==> config.mk <==
export PLATFORM = asap7
export DESIGN_NAME = rmii_rx_framer
export DESIGN_NICKNAME = d
export VERILOG_FILES = /design/src/rtl/rmii_rx_framer_pkg.sv /design/src/rtl/eth_crc32_d8.sv /design/src/rtl/rmii_rx_framer.sv
export SDC_FILE = /design/constraint.sdc
export NUM_CORES = 1
export LEC_CHECK = 0
export BUFFER_PORTS_ARGS = -buffer_cell BUFx2_ASAP7_75t_R
export CAP_MARGIN = 25
export CORE_ASPECT_RATIO = 0.6
export CORE_UTILIZATION = 55
export CORNER = WC
export CTS_CLUSTER_SIZE = 14
export DETAILED_ROUTE_END_ITERATION = 6
export PLACE_DENSITY = 0.78
export SYNTH_ARGS = -nofsm -noshare
export SYNTH_HDL_FRONTEND = slang
export SYNTH_HIERARCHICAL = 1
export SYNTH_MINIMUM_KEEP_SIZE = 0
export SYNTH_SLANG_ARGS = --single-unit
==> constraint.sdc <==
# times in ps, capacitances in fF
create_clock -name clk -period 601 [get_ports clk]
set_clock_uncertainty 20 [all_clocks]
set_input_delay 60.1 -clock clk [delete_from_list [all_inputs] [get_ports clk]]
set_output_delay 60.1 -clock clk [all_outputs]
set_load 5 [all_outputs]
==> src/rtl/rmii_rx_framer_pkg.sv <==
// Shared types and constants for the RMII receive framer: FSM states, SFD/CRC
// constants and error-bit positions.
package rmii_rx_framer_pkg;

    typedef enum logic [1:0] {
        ST_IDLE,
        ST_PREAMBLE,
        ST_DATA,
        ST_DROP
    } state_t;

    localparam logic [1:0]  PRE_DIBIT   = 2'b01;
    localparam logic [1:0]  SFD_DIBIT   = 2'b11;
    localparam logic [1:0]  BAD_DIBIT   = 2'b10;

    localparam logic [31:0] CRC_INIT    = 32'hFFFF_FFFF;
    localparam logic [31:0] CRC_RESIDUE = 32'hDEBB_20E3;
    localparam logic [31:0] CRC_POLY    = 32'hEDB8_8320;

    localparam int ERR_FCS   = 0;
    localparam int ERR_LEN   = 1;
    localparam int ERR_ALIGN = 2;

    function automatic logic [15:0] sat_inc16(input logic [15:0] v);
        return (&v) ? v : v + 16'd1;
    endfunction

endpackage

==> src/rtl/eth_crc32_d8.sv <==
// Byte-wide reflected CRC-32 (poly 0x04C11DB7) next-state, purely combinational.
module eth_crc32_d8
    import rmii_rx_framer_pkg::*;
(
    input  logic [31:0] crc_in,
    input  logic [7:0]  data,
    output logic [31:0] crc_out
);

    logic [31:0] c;

    always_comb begin
        c = crc_in ^ {24'h0, data};
        for (int i = 0; i < 8; i++) begin
            c = c[0] ? ((c >> 1) ^ CRC_POLY) : (c >> 1);
        end
        crc_out = c;
    end

endmodule

==> src/rtl/rmii_rx_framer.sv <==
// RMII 100M receive framer: dibit->byte assembly, preamble/SFD strip, FCS and
// length checks, byte stream out with sop/eop/error and saturating statistics.
module rmii_rx_framer
    import rmii_rx_framer_pkg::*;
#(
    parameter int MAX_FRAME_BYTES = 1518,
    parameter int MIN_FRAME_BYTES = 64,
    parameter bit STRIP_FCS       = 1'b1
) (
    input  logic        clk,
    input  logic        reset_n,
    input  logic        enable,
    input  logic [1:0]  rmii_rxd,
    input  logic        rmii_crs_dv,
    output logic        out_valid,
    output logic [7:0]  out_data,
    output logic        out_sop,
    output logic        out_eop,
    output logic [2:0]  out_error,
    output logic [15:0] stat_frames,
    output logic [15:0] stat_errors
);

    // Holding the 4 FCS bytes back lets the eop ride on the last real data byte.
    localparam int DEPTH  = STRIP_FCS ? 5 : 1;
    localparam int HELD_W = $clog2(DEPTH + 1);
    localparam int CNT_W  = $clog2(MAX_FRAME_BYTES + 2);

    logic [1:0]              rxd_r;
    logic                    crs_r, crs_q;
    state_t                  state, state_nxt;
    logic [1:0]              phase;
    logic [5:0]              shreg;
    logic [31:0]             crc, crc_next;
    logic [CNT_W-1:0]        byte_cnt, cnt_inc;
    logic [HELD_W-1:0]       held;
    logic [DEPTH-1:0][7:0]   dline;
    logic                    sop_pend;
    logic                    start, take, byte_done, eof, eof_align;
    logic                    full, emit_data, emit_eop;
    logic [7:0]              new_byte;
    logic [2:0]              err;

    always_ff @(posedge clk or negedge reset_n) begin
        if (!reset_n) begin
            rxd_r <= '0;
            crs_r <= 1'b0;
            crs_q <= 1'b0;
        end else begin
            rxd_r <= rmii_rxd;
            crs_r <= rmii_crs_dv;
            crs_q <= crs_r;
        end
    end

    always_ff @(posedge clk or negedge reset_n) begin
        if (!reset_n) state <= ST_IDLE;
        else          state <= state_nxt;
    end

    always_comb begin
        state_nxt = state;
        take      = 1'b0;
        eof       = 1'b0;
        eof_align = 1'b0;
        case (state)
            ST_IDLE: begin
                if (crs_r) begin
                    if (!enable)                 state_nxt = ST_DROP;
                    else if (rxd_r == PRE_DIBIT) state_nxt = ST_PREAMBLE;
                end
            end
            ST_PREAMBLE: begin
                if (!crs_r)                  state_nxt = ST_IDLE;
                else if (rxd_r == SFD_DIBIT) state_nxt = ST_DATA;
                else if (rxd_r == BAD_DIBIT) state_nxt = ST_DROP;
            end
            ST_DATA: begin
                // A lone low at phase 2 is the end-of-carrier toggle; the dibit is still good.
                if (crs_r)               take = 1'b1;
                else if (phase == 2'd0)  eof  = 1'b1;
                else if (!crs_q) begin
                    eof       = 1'b1;
                    eof_align = 1'b1;
                end
                else if (phase == 2'd2)  take = 1'b1;
                if (eof) state_nxt = ST_IDLE;
            end
            ST_DROP: begin
                if (!crs_r && !crs_q) state_nxt = ST_IDLE;
            end
            default: state_nxt = ST_IDLE;
        endcase
    end

    assign start     = (state == ST_PREAMBLE) && (state_nxt == ST_DATA);
    assign byte_done = take && (phase == 2'd3);
    assign new_byte  = {rxd_r, shreg};
    assign cnt_inc   = (&byte_cnt) ? byte_cnt : byte_cnt + 1'b1;
    assign full      = (held == HELD_W'(DEPTH));
    assign emit_data = byte_done && full && (int'(cnt_inc) <= MAX_FRAME_BYTES);
    assign emit_eop  = eof && full;

    always_comb begin
        err            = '0;
        err[ERR_FCS]   = (crc != CRC_RESIDUE);
        err[ERR_LEN]   = (int'(byte_cnt) < MIN_FRAME_BYTES) || (int'(byte_cnt) > MAX_FRAME_BYTES);
        err[ERR_ALIGN] = eof_align;
    end

    eth_crc32_d8 u_crc (
        .crc_in  (crc),
        .data    (new_byte),
        .crc_out (crc_next)
    );

    always_ff @(posedge clk or negedge reset_n) begin
        if (!reset_n) begin
            phase    <= '0;
            shreg    <= '0;
            crc      <= CRC_INIT;
            byte_cnt <= '0;
            held     <= '0;
            dline    <= '0;
            sop_pend <= 1'b0;
        end else begin
            if (start) begin
                phase    <= '0;
                crc      <= CRC_INIT;
                byte_cnt <= '0;
                held     <= '0;
                sop_pend <= 1'b1;
            end else if (take) begin
                phase <= phase + 2'd1;
                shreg <= {rxd_r, shreg[5:2]};
                if (byte_done) begin
                    crc      <= crc_next;
                    byte_cnt <= cnt_inc;
                    if (!full) held <= held + 1'b1;
                    for (int i = DEPTH - 1; i > 0; i--) dline[i] <= dline[i-1];
                    dline[0] <= new_byte;
                end
            end
            if (emit_data || emit_eop) sop_pend <= 1'b0;
        end
    end

    // The eop beat can follow the last data beat directly when carrier drops at phase 0.
    always_ff @(posedge clk or negedge reset_n) begin
        if (!reset_n) begin
            out_valid   <= 1'b0;
            out_data    <= '0;
            out_sop     <= 1'b0;
            out_eop     <= 1'b0;
            out_error   <= '0;
            stat_frames <= '0;
            stat_errors <= '0;
        end else begin
            out_valid <= emit_data || emit_eop;
            out_data  <= (emit_data || emit_eop) ? dline[DEPTH-1] : '0;
            out_sop   <= (emit_data || emit_eop) && sop_pend;
            out_eop   <= emit_eop;
            out_error <= emit_eop ? err : '0;
            if (emit_eop && (err == '0)) stat_frames <= sat_inc16(stat_frames);
            else if (eof)                stat_errors <= sat_inc16(stat_errors);
        end
    end

endmodule

==> results of run 1 <==
layout make-up:
| type | instances | area, sq um | share of cell area [%] |
|---|---|---|---|
| Sequential cell | 147 | 55.72 | 42.90 |
| Inverter | 106 | 4.666 | 3.592 |
| Clock inverter | 9 | 0.8311 | 0.6398 |
| Tap cell | 80 | 2.333 | 1.796 |
| Multi-Input combinational cell | 421 | 47.57 | 36.63 |
| Clock buffer | 22 | 4.257 | 3.278 |
| Timing Repair Buffer | 104 | 8.077 | 6.218 |
| Tie cell | 147 | 6.430 | 4.950 |
registers in the layout, indices dropped and copies added (netlist names):
name and count:
held 3, shreg 6, state 2, byte_cnt 11, out_eop 1, phase 2
rxd_r 2, out_valid 1, stat_errors 16, crs_q 1, dline 40, out_error 3
sop_pend 1, crs_r 1, out_data 8, out_sop 1, crc 32, stat_frames 16
per-layer routing:
layer  up-vias  wire length [microns]
M7           -                      0
M1        2571                      -
M3         464                    853
M5           0                     34
M4          48                    241
M2        3905                    724
M6           0                      0
synth_stat cells, drive strengths merged:
library cell / number / area, sq um
OR5: 7 / 0.8456
OA21: 53 / 5.409
AOI22: 1 / 0.1458
AND2: 40 / 3.499
XOR2: 11 / 1.793
DFFASRHQN: 147 / 55.72
OR3: 59 / 5.176
INV: 106 / 4.666
AO21: 8 / 0.6998
AND4: 12 / 1.225
NAND2: 27 / 2.362
AOI21: 37 / 4.316
OA211: 6 / 0.6998
OAI21: 9 / 1.050
NAND3: 1 / 0.1604
OA22: 1 / 0.1458
TIEHI: 1 / 0.04374
OR4: 21 / 2.202
AO22: 1 / 0.1312
NOR2: 21 / 1.837
XNOR2: 86 / 14.08
BUF: 32 / 2.406
AND3: 13 / 1.137
OR2: 6 / 0.5540
cell families after synthesis:
| group | count (synthesis) | share of synthesized area, % |
|---|---|---|
| AO/OA/AOI/OAI | 116 | 11.42 |
| flip-flops | 147 | 50.52 |
| other | 1 | 0.03965 |
| XOR/XNOR | 97 | 14.39 |
| AND/OR/NAND/NOR | 207 | 17.22 |
| buffers and inverters | 138 | 6.410 |
critical path, stage by stage (launching register included):
cell and delay (ps):
DFFASRHQNx1 96, OR4x1 67, OR5x1 75, OR3x1 53, OR4x1 58, OR3x2 72, OR4x2 74, XNOR2x2 45
metrics by stage:
step	cell area, sq um	instances
3_3_place_gp	122.8	980
3_5_place_dp	122.8	980
6_report	129.9	1036
2_1_floorplan	116.7	852
5_1_grt	129.9	1036
4_1_cts	129.5	1031
repair_timing:
action | 4_1_cts | 5_1_grt
pin swaps | 4 | 5
hold buffers | 18 | 1
endpoints found under the setup margin | 8 | 12
gates cloned | 1 | 0
endpoints found under the hold margin | 84 | 2
setup buffers | 1 | 4
power by group:
group	switching, W	internal (W)
registers	0.0000484	0.000302
clock network	0.0000899	0.000121
logic	0.000313	0.000448
path summary, 6_finish.rpt:
kind                                                to  slack (ps)  cells after the start
min in group asynchronous          crc[26]$_DFFE_PN1P_          25                      5
hold reg to reg                  dline[11]$_DFFE_PN0P_          62                      1
setup reg to reg           stat_frames[10]$_DFFE_PN0P_           6                      7
hold / removal                      rxd_r[1]$_DFF_PN0_          21                      5
max in group asynchronous  stat_errors[15]$_DFFE_PN0P_         373                      6
setup / recovery           stat_frames[10]$_DFFE_PN0P_           6                      7
==> metrics.yaml, run 1 <==
layout:
  layout_common_cells: "DFFASRHQNx1 (147), TIEHIx1 (147), INVx1 (104)"
  diodes: 0
  final_core_util_pct: 65.90
  area_growth_pct: 17.75
  nets: 950
  fill_cells: 963
  drive_above_1_share_pct: 34.10
synthesis:
  synth.distinct_cells: 32
  synthCells: 706
  yosys_warnings: 33
  synth_area_sq_um: 110.3
  ys_ff_latch: 147
  syn_avg_cell_area_sq_um: 0.1562
  seq_area_frac_synth_pct: 50.52
global_route:
  grt_use_m2_pct: 23.32
  grtUsagem3_pct: 16.45
  gr-total-overflow: 0
  grt_max_degree: 58
  gr-usage-all-layers_pct: 9.073
  grtUsagem4_pct: 3.384
  grt_pass1_wl_mm: 3.072
  grt-busiest-layer: "M2"
  grt_pass1_vias: 6325
floorplanning:
  num_rows: 40
  die_y_microns: 12.97
  design.die.area_sq_um: 263.1
  core_sq_um: 197.1
  io_pins: 52
  initial_core_util_pct: 55.96
  die_w_microns: 20.28
sta:
  finalSetupTns_ps: 0
  setup_viol: 0
  slew_violations: 0
  fin_hold_ws_ps: 21.11
  period_needed_ps: 595.0
  period_share_pct: 98.99
  worst_pin_slew_ps: 188.9
  fmax_mhz: 1681
  fin_ws_ps: 6.047
  max_slew_margin_pct: 40.96
  finalHoldViolations: 0
drt:
  avgRoutedWirePerCell_microns: 1.790
  vias: 6988
  drc: 0
  viasPerCell: 6.745
  antenna_left: 0
  routed_wl_mm: 1.854
  firstDrtPassIters: 4
  dr.first_iter.drc_count: 182
critical_path:
  worstPathMaxFanout: 6
  required_ps: 672
  end_kind: "flip-flop"
  worstSetupStartpoint: "crc[21]$_DFFE_PN1P_"
  crit_type: "reg2reg"
  r2r-start: "crc[21]$_DFFE_PN1P_"
  crit_arrival_ps: 666
  cp-start-kind: "flip-flop"
power:
  power.density_nw_per_um2: 10180
  leakage_nw: 1333
  vdd_drop_max_uv: 6587
  power.total_w: 0.001323
min_path:
  hp-class: "in2reg"
  worst_hold_startpoint: "rmii_rxd[1]"
clocking:
  cts_tree: "built"
  numCtsBuffers: 17
  path_clk_slew_ps: 23
  cts-root-buf: "BUFx4"
  cts_sinks: 147
  cts_buffer_depth: 2
  clock_latency_ps: 124
  htreeDepth: 4
flow_run:
  cap_violations: 0
run_status:
  outcome: "complete, no violations"
place:
  gp_congestion: 0.5706
  pre_cts_slack_ps: 2.214
  place_hpwl_mm: 1.285
  port_buffers: 51
(Power assumes the default switching activity.)
==> run 2, diff against run 1 <==
CORE_UTILIZATION = 60   (was 55)
PLACE_DENSITY = 0.81   (was 0.78)
clock period = 697 ps   (was 601 ps; I/O delays follow)
==> run 2 against run 1 <==
  * Fmax fell by 7.2%
  * Global-route usage rose by 1.0 points
  * Die area fell by 7.3%
  * Clock-buffer cell count fell by 3
  * First-iteration DRC count rose by 24%
  * Setup slack improved by 50 ps
  * Critical path depth did not move
  * Critical path type unchanged
  * Critical endpoint is now stat_frames[11]$_DFFE_PN0P_
  * Highest routed layer unchanged
==> metrics.yaml, run 2 (same netlist as run 1, synthesis figures left out) <==
drt:
  dr.first_iter.drc_count: 225  # +24%
  routed_wl_mm: 1.947  # +5.0%
  drc: 0  # unchanged
  firstDrtPassIters: 3  # -1
  vias: 6961  # -0.39%
  viasPerCell: 6.940  # +2.9%
  antenna_left: 0  # unchanged
  avgRoutedWirePerCell_microns: 1.941  # +8.5%
power:
  leakage_nw: 1279  # -4.1%
  power.density_nw_per_um2: 8914  # -12%
  vdd_drop_max_uv: 5841  # -11%
sta:
  period_share_pct: 92.02  # -7.0 points
  max_slew_margin_pct: 20.13  # -21 points
  finalHoldViolations: 0  # unchanged
  setup_viol: 0  # unchanged
  finalSetupTns_ps: 0  # unchanged
  fin_hold_ws_ps: 6.075  # -15.04 ps
  fmax_mhz: 1559  # -7.2%
  rsz0062_at_grt: "no"
  worst_pin_slew_ps: 255.6  # +66.67 ps
  period_needed_ps: 641.4  # +46.45 ps
  slew_violations: 0  # unchanged
min_path:
  hp-class: "in2reg"
  worst_hold_startpoint: "enable"
layout:
  regMostFlops: "dline"
  largest_reg_flops: 40  # unchanged
  area_growth_pct: 15.50
  multi_input_area_sq_um: 47.47  # -0.21%
  top_regs: "dline: 40 flops, crc: 32 flops"
  diodes: 0  # unchanged
  nets: 920  # -3.2%
  drive_above_1_share_pct: 32.04  # -2.1 points
  layout_common_cells: "DFFASRHQNx1 (147), TIEHIx1 (147), INVx1 (104)"
  seqCellArea_sq_um: 55.72  # unchanged
  fill_cells: 850  # -12%
critical_path:
  r2r-start: "stat_frames[1]$_DFFE_PN0P_"
  required_ps: 767  # +95 ps
  worstSetupStartpoint: "stat_frames[1]$_DFFE_PN0P_"
  end_kind: "flip-flop"
  crit_type: "reg2reg"
  crit_arrival_ps: 711  # +46 ps
  worstPathMaxFanout: 13  # +7
  cp-start-kind: "flip-flop"
clocking:
  clock_latency_ps: 126  # about the same
  numCtsBuffers: 17  # unchanged
  cts-root-buf: "BUFx4"
  path_clk_slew_ps: 24  # about the same
  cts_buffer_depth: 2  # unchanged
  htreeDepth: 4  # unchanged
  cts_tree: "built"
  cts_sinks: 147  # unchanged
place:
  port_buffers: 51  # unchanged
  gp_congestion: 0.5970  # +4.6%
  place_hpwl_mm: 1.362  # +6.0%
global_route:
  grt_pass1_wl_mm: 3.146  # +2.4%
  gr-usage-all-layers_pct: 10.12  # +1.0 points
  grt_max_degree: 67  # +16%
  gr-total-overflow: 0  # unchanged
  grt_pass1_vias: 6386  # +0.96%
floorplanning:
  initial_core_util_pct: 61.64  # +5.7 points
  num_rows: 38  # -5.0%
  design.die.area_sq_um: 243.8  # -7.3%
  die_y_microns: 12.50  # -3.6%
  io_pins: 52  # unchanged
  core_sq_um: 179.0  # -9.2%
  die_w_microns: 19.50  # -3.8%
flow_run:
  cap_violations: 0  # unchanged
run_status:
  outcome: "complete, no violations"
## run 2: cell count changes in the layout (fill, tap and decap cells not counted), sizes merged
cell and change:
CKINVDC +1, INV +3, BUF -32, OA21 -1
## run 2: routing by layer
layer / routed length [microns] / up-vias / global-route usage [%]
M6: 0 / 0 / 0
M4: 270 / 47 / 3.441
M7: 0 / - / 0
M2: 706 / 3901 / 24.11
M5: 40 / 0 / 2.654
M3: 929 / 502 / 19.68
M1: - / 2511 / -
## run 2: critical path, stage by stage (launching register included)
cell         delay [ps]
DFFASRHQNx1         119
OR4x2                91
OR5x1               106
OR4x1                92
NOR2x1               27
OR3x2                60
OR5x2                58
XNOR2x1              31
## run 2: area by class of cell
cell class                 count  area share (%)
timing repair buffer          75           4.486
clock inverter                13           1.110
tie                          147           5.046
clock buffer                  19           2.964
inverter                     106           3.662
sequential                   147           43.73
tap                           76           1.739
multi-input combinational    420           37.26
## run 2: worst paths after layout
path	endpoint	slack, ps	depth (start not counted)
setup / recovery	stat_frames[11]$_DFFE_PN0P_	56	7
hold / removal	state[0]$_DFF_PN0_	6	5
setup reg to reg	stat_frames[11]$_DFFE_PN0P_	56	7
hold reg to reg	dline[13]$_DFFE_PN0P_	62	1
max in group asynchronous	byte_cnt[2]$_DFFE_PN0P_	498	5
min in group asynchronous	crc[0]$_DFFE_PN1P_	6	4
## run 2: timing repair
action                                 CTS  global route
hold buffers                            17             0
setup buffers                            0             0
endpoints found under the hold margin   66             0
## run 2: metrics by stage
| step | util [%] | area [sq um] | setup WS, ps | instances | power [W] |
|---|---|---|---|---|---|
| after global routing | 71.20 | 127.4 | 41.66 | 1003 | 0.001173 |
| after global placement | 67.57 | 120.9 | 78.61 | 954 | 0.0009425 |
| after detailed placement | 67.57 | 120.9 | 69.94 | 954 | 0.0009525 |
| after CTS | 71.20 | 127.4 | 58.42 | 1003 | 0.001136 |
| final | 71.20 | 127.4 | 55.60 | 1003 | 0.001136 |
| after floorplan | - | 116.7 | 108.1 | 852 | 0.0008878 |
## run 2: report_power, final
| part | switching [W] | internal (W) | leakage, nW | total, W |
|---|---|---|---|---|
| sequential | 0.0000454 | 0.000260 | 340 | 0.000306 |
| clock | 0.0000820 | 0.0000965 | 98.0 | 0.000179 |
| combinational | 0.000271 | 0.000380 | 841 | 0.000651 |
==> run 3, diff against run 2 <==
RECOVER_POWER = 100   (was unset)
==> run 3 against run 2 <==
  * The flow now finishes with violations (max-slew violations)
  * Via count increased by 0.39%
  * Final cell count unchanged
  * Die area unchanged
  * Combinational power about the same
  * Clock power about the same
  * Power increased by 0.12%
  * Largest power group unchanged
  * Critical endpoint is now phase[1]$_DFFE_PN0P_
==> metrics.yaml, run 3 (same netlist as run 1, synthesis figures left out) <==
run_status:
  outcome: "finished with violations"
  violations: "max-slew violations"
drt:
  drc: 0  # unchanged
  vias: 6988  # +0.39%
  routed_wl_mm: 1.949  # +0.10%
  viasPerCell: 6.967  # +0.39%
  firstDrtPassIters: 4  # +1
  avgRoutedWirePerCell_microns: 1.943  # +0.10%
  antenna_left: 0  # unchanged
  dr.first_iter.drc_count: 244  # +8.4%
clocking:
  numCtsBuffers: 17  # unchanged
  htreeDepth: 4  # unchanged
  path_clk_slew_ps: 24  # about the same
  cts_buffer_depth: 2  # unchanged
  postCtsSetupBuffers: 0  # unchanged
  cts-root-buf: "BUFx4"
  cts_tree: "built"
  cts_sinks: 147  # unchanged
  clock_latency_ps: 126  # about the same
layout:
  layout_common_cells: "DFFASRHQNx1 (147), TIEHIx1 (147), INVx1 (104)"
  design_area_sq_um: 127.2  # -0.19%
  stdcell_count: 1003  # unchanged
  diodes: 0  # unchanged
  nets: 920  # unchanged
  drive_above_1_share_pct: 32.04  # unchanged
  top_regs: "dline: 40 flops, crc: 32 flops"
  area_growth_pct: 15.28
  regMostFlops: "dline"
  largest_reg_flops: 40  # unchanged
  fill_cells: 854  # +0.47%
sta:
  slew_violations: 99  # +99
  setup_viol: 0  # unchanged
  period_share_pct: 92.80  # +0.78 points
  fmax_mhz: 1546  # -0.84%
  max_slew_margin_pct: -15.40  # -36 points
  finalHoldViolations: 0  # unchanged
  period_needed_ps: 646.8  # +5.444 ps
  rsz0062_at_grt: "no"
  worst_pin_slew_ps: 369.3  # +113.7 ps
  finalSetupTns_ps: 0  # unchanged
power:
  power.density_nw_per_um2: 8942  # +0.32%
  leakage_nw: 1271  # -0.64%
  pwr-share-comb_pct: 57.4  # about the same
  clock_power_share_pct: 15.7  # about the same
  netSwitchingFraction_pct: 35.12  # about the same
  vdd_drop_max_uv: 5861  # +0.33%
  seqPwrFrac_pct: 26.9  # about the same
  p_switching_w: 0.0003994  # +0.21%
  p_int_w: 0.0007365  # about the same
min_path:
  hp-class: "in2reg"
floorplanning:
  die_y_microns: 12.50  # unchanged
  die_w_microns: 19.50  # unchanged
  num_rows: 38  # unchanged
  initial_core_util_pct: 61.64  # unchanged
  core_sq_um: 179.0  # unchanged
  io_pins: 52  # unchanged
  design.die.area_sq_um: 243.8  # unchanged
critical_path:
  end_kind: "flip-flop"
  crit_type: "reg2reg"
  worstSetupStartpoint: "state[0]$_DFF_PN0_"
  endpoint: "phase[1]$_DFFE_PN0P_"
  worstPathMaxFanout: 43  # +30
  crit_arrival_ps: 716  # +5 ps
  worstRegToRegCells: 5  # -2
  r2r_slack_ps: 50  # -5 ps
  r2r_end: "phase[1]$_DFFE_PN0P_"
  cp-start-kind: "flip-flop"
  r2r-start: "state[0]$_DFF_PN0_"
  required_ps: 766  # about the same
place:
  port_buffers: 51  # unchanged
  place_area_sq_um: 120.9  # unchanged
  place_hpwl_mm: 1.362  # unchanged
  gp_congestion: 0.5970  # unchanged
  dp.cells: 954  # unchanged
global_route:
  gr-total-overflow: 0  # unchanged
  gr-usage-all-layers_pct: 10.12  # unchanged
  grt_max_degree: 67  # unchanged
  grt_pass1_wl_mm: 3.146  # unchanged
  grt_pass1_vias: 6386  # unchanged
flow_run:
  cap_violations: 0  # unchanged
run 3: cell count changes in the layout (fill, tap and decap cells not counted):
| cell | change |
|---|---|
| BUFx6f | -3 |
| BUFx2 | +5 |
| BUFx3 | -2 |
run 3: worst min-delay path by stage:
stage / endpoint / slack [ps] / startpoint / cells past startpoint
finish: state[0]$_DFF_PN0_ / 6 / enable / 5
global route: state[0]$_DFF_PN0_ / 2 / enable / 5
CTS: state[0]$_DFF_PN0_ / 4 / enable / 5
detailed placement: rxd_r[0]$_DFF_PN0_ / 57 / rmii_rxd[0] / 1
global placement: rxd_r[1]$_DFF_PN0_ / 56 / rmii_rxd[1] / 1
floorplan: crc[0]$_DFFE_PN1P_ / 7 / reset_n / 0
run 3: through the flow:
| stage | utilization [%] | total power (W) | hold slack, ps | setup slack (ps) |
|---|---|---|---|---|
| 3_3_place_gp | 67.57 | 0.0009425 | 56.41 | 78.61 |
| 2_1_floorplan | - | 0.0008878 | 6.858 | 108.1 |
| 4_1_cts | 71.20 | 0.001136 | 4.157 | 58.42 |
| 5_1_grt | 71.06 | 0.001173 | 2.350 | 28.04 |
| 3_5_place_dp | 67.57 | 0.0009525 | 56.61 | 69.94 |
| 6_report | 71.06 | 0.001137 | 6.151 | 50.16 |
run 3: per-layer routing:
metal	routed length, microns	track usage [%]	vias up
M1	-	-	2512
M2	706	24.11	3931
M3	937	19.68	505
M4	264	3.441	40
M5	40	2.654	0
M6	0	0	0
M7	0	0	-
run 3: area by class of cell:
class	instances	area [sq um]	area share [%]
clock inverter	13	1.414	1.112
tie	147	6.430	5.056
sequential	147	55.72	43.82
clock buffer	19	3.776	2.969
tap	76	2.216	1.743
multi-input combinational	420	47.47	37.33
inverter	106	4.666	3.669
timing repair buffer	75	5.468	4.299
run 3: what timing repair did:
action / 4_1_cts / 5_1_grt
setup endpoints to repair: 0 / 0
hold buffers: 17 / 0
endpoints found under the hold margin: 66 / 0
run 3: power groups by stage:
stage	clock [W]	sequential (W)	combinational (W)
floorplan	0	0.000301	0.000587
global placement	0	0.000307	0.000636
detailed placement	0	0.000309	0.000644
CTS	0.000180	0.000306	0.000651
global route	0.000186	0.000309	0.000677
finish	0.000179	0.000306	0.000653
run 3: worst max-delay path, stage by stage (launching register included):
cell,delay (ps)
DFFASRHQNx1,116
INVx1,42
OR4x1,54
OR2x2,102
BUFx2,184
AND3x1,82
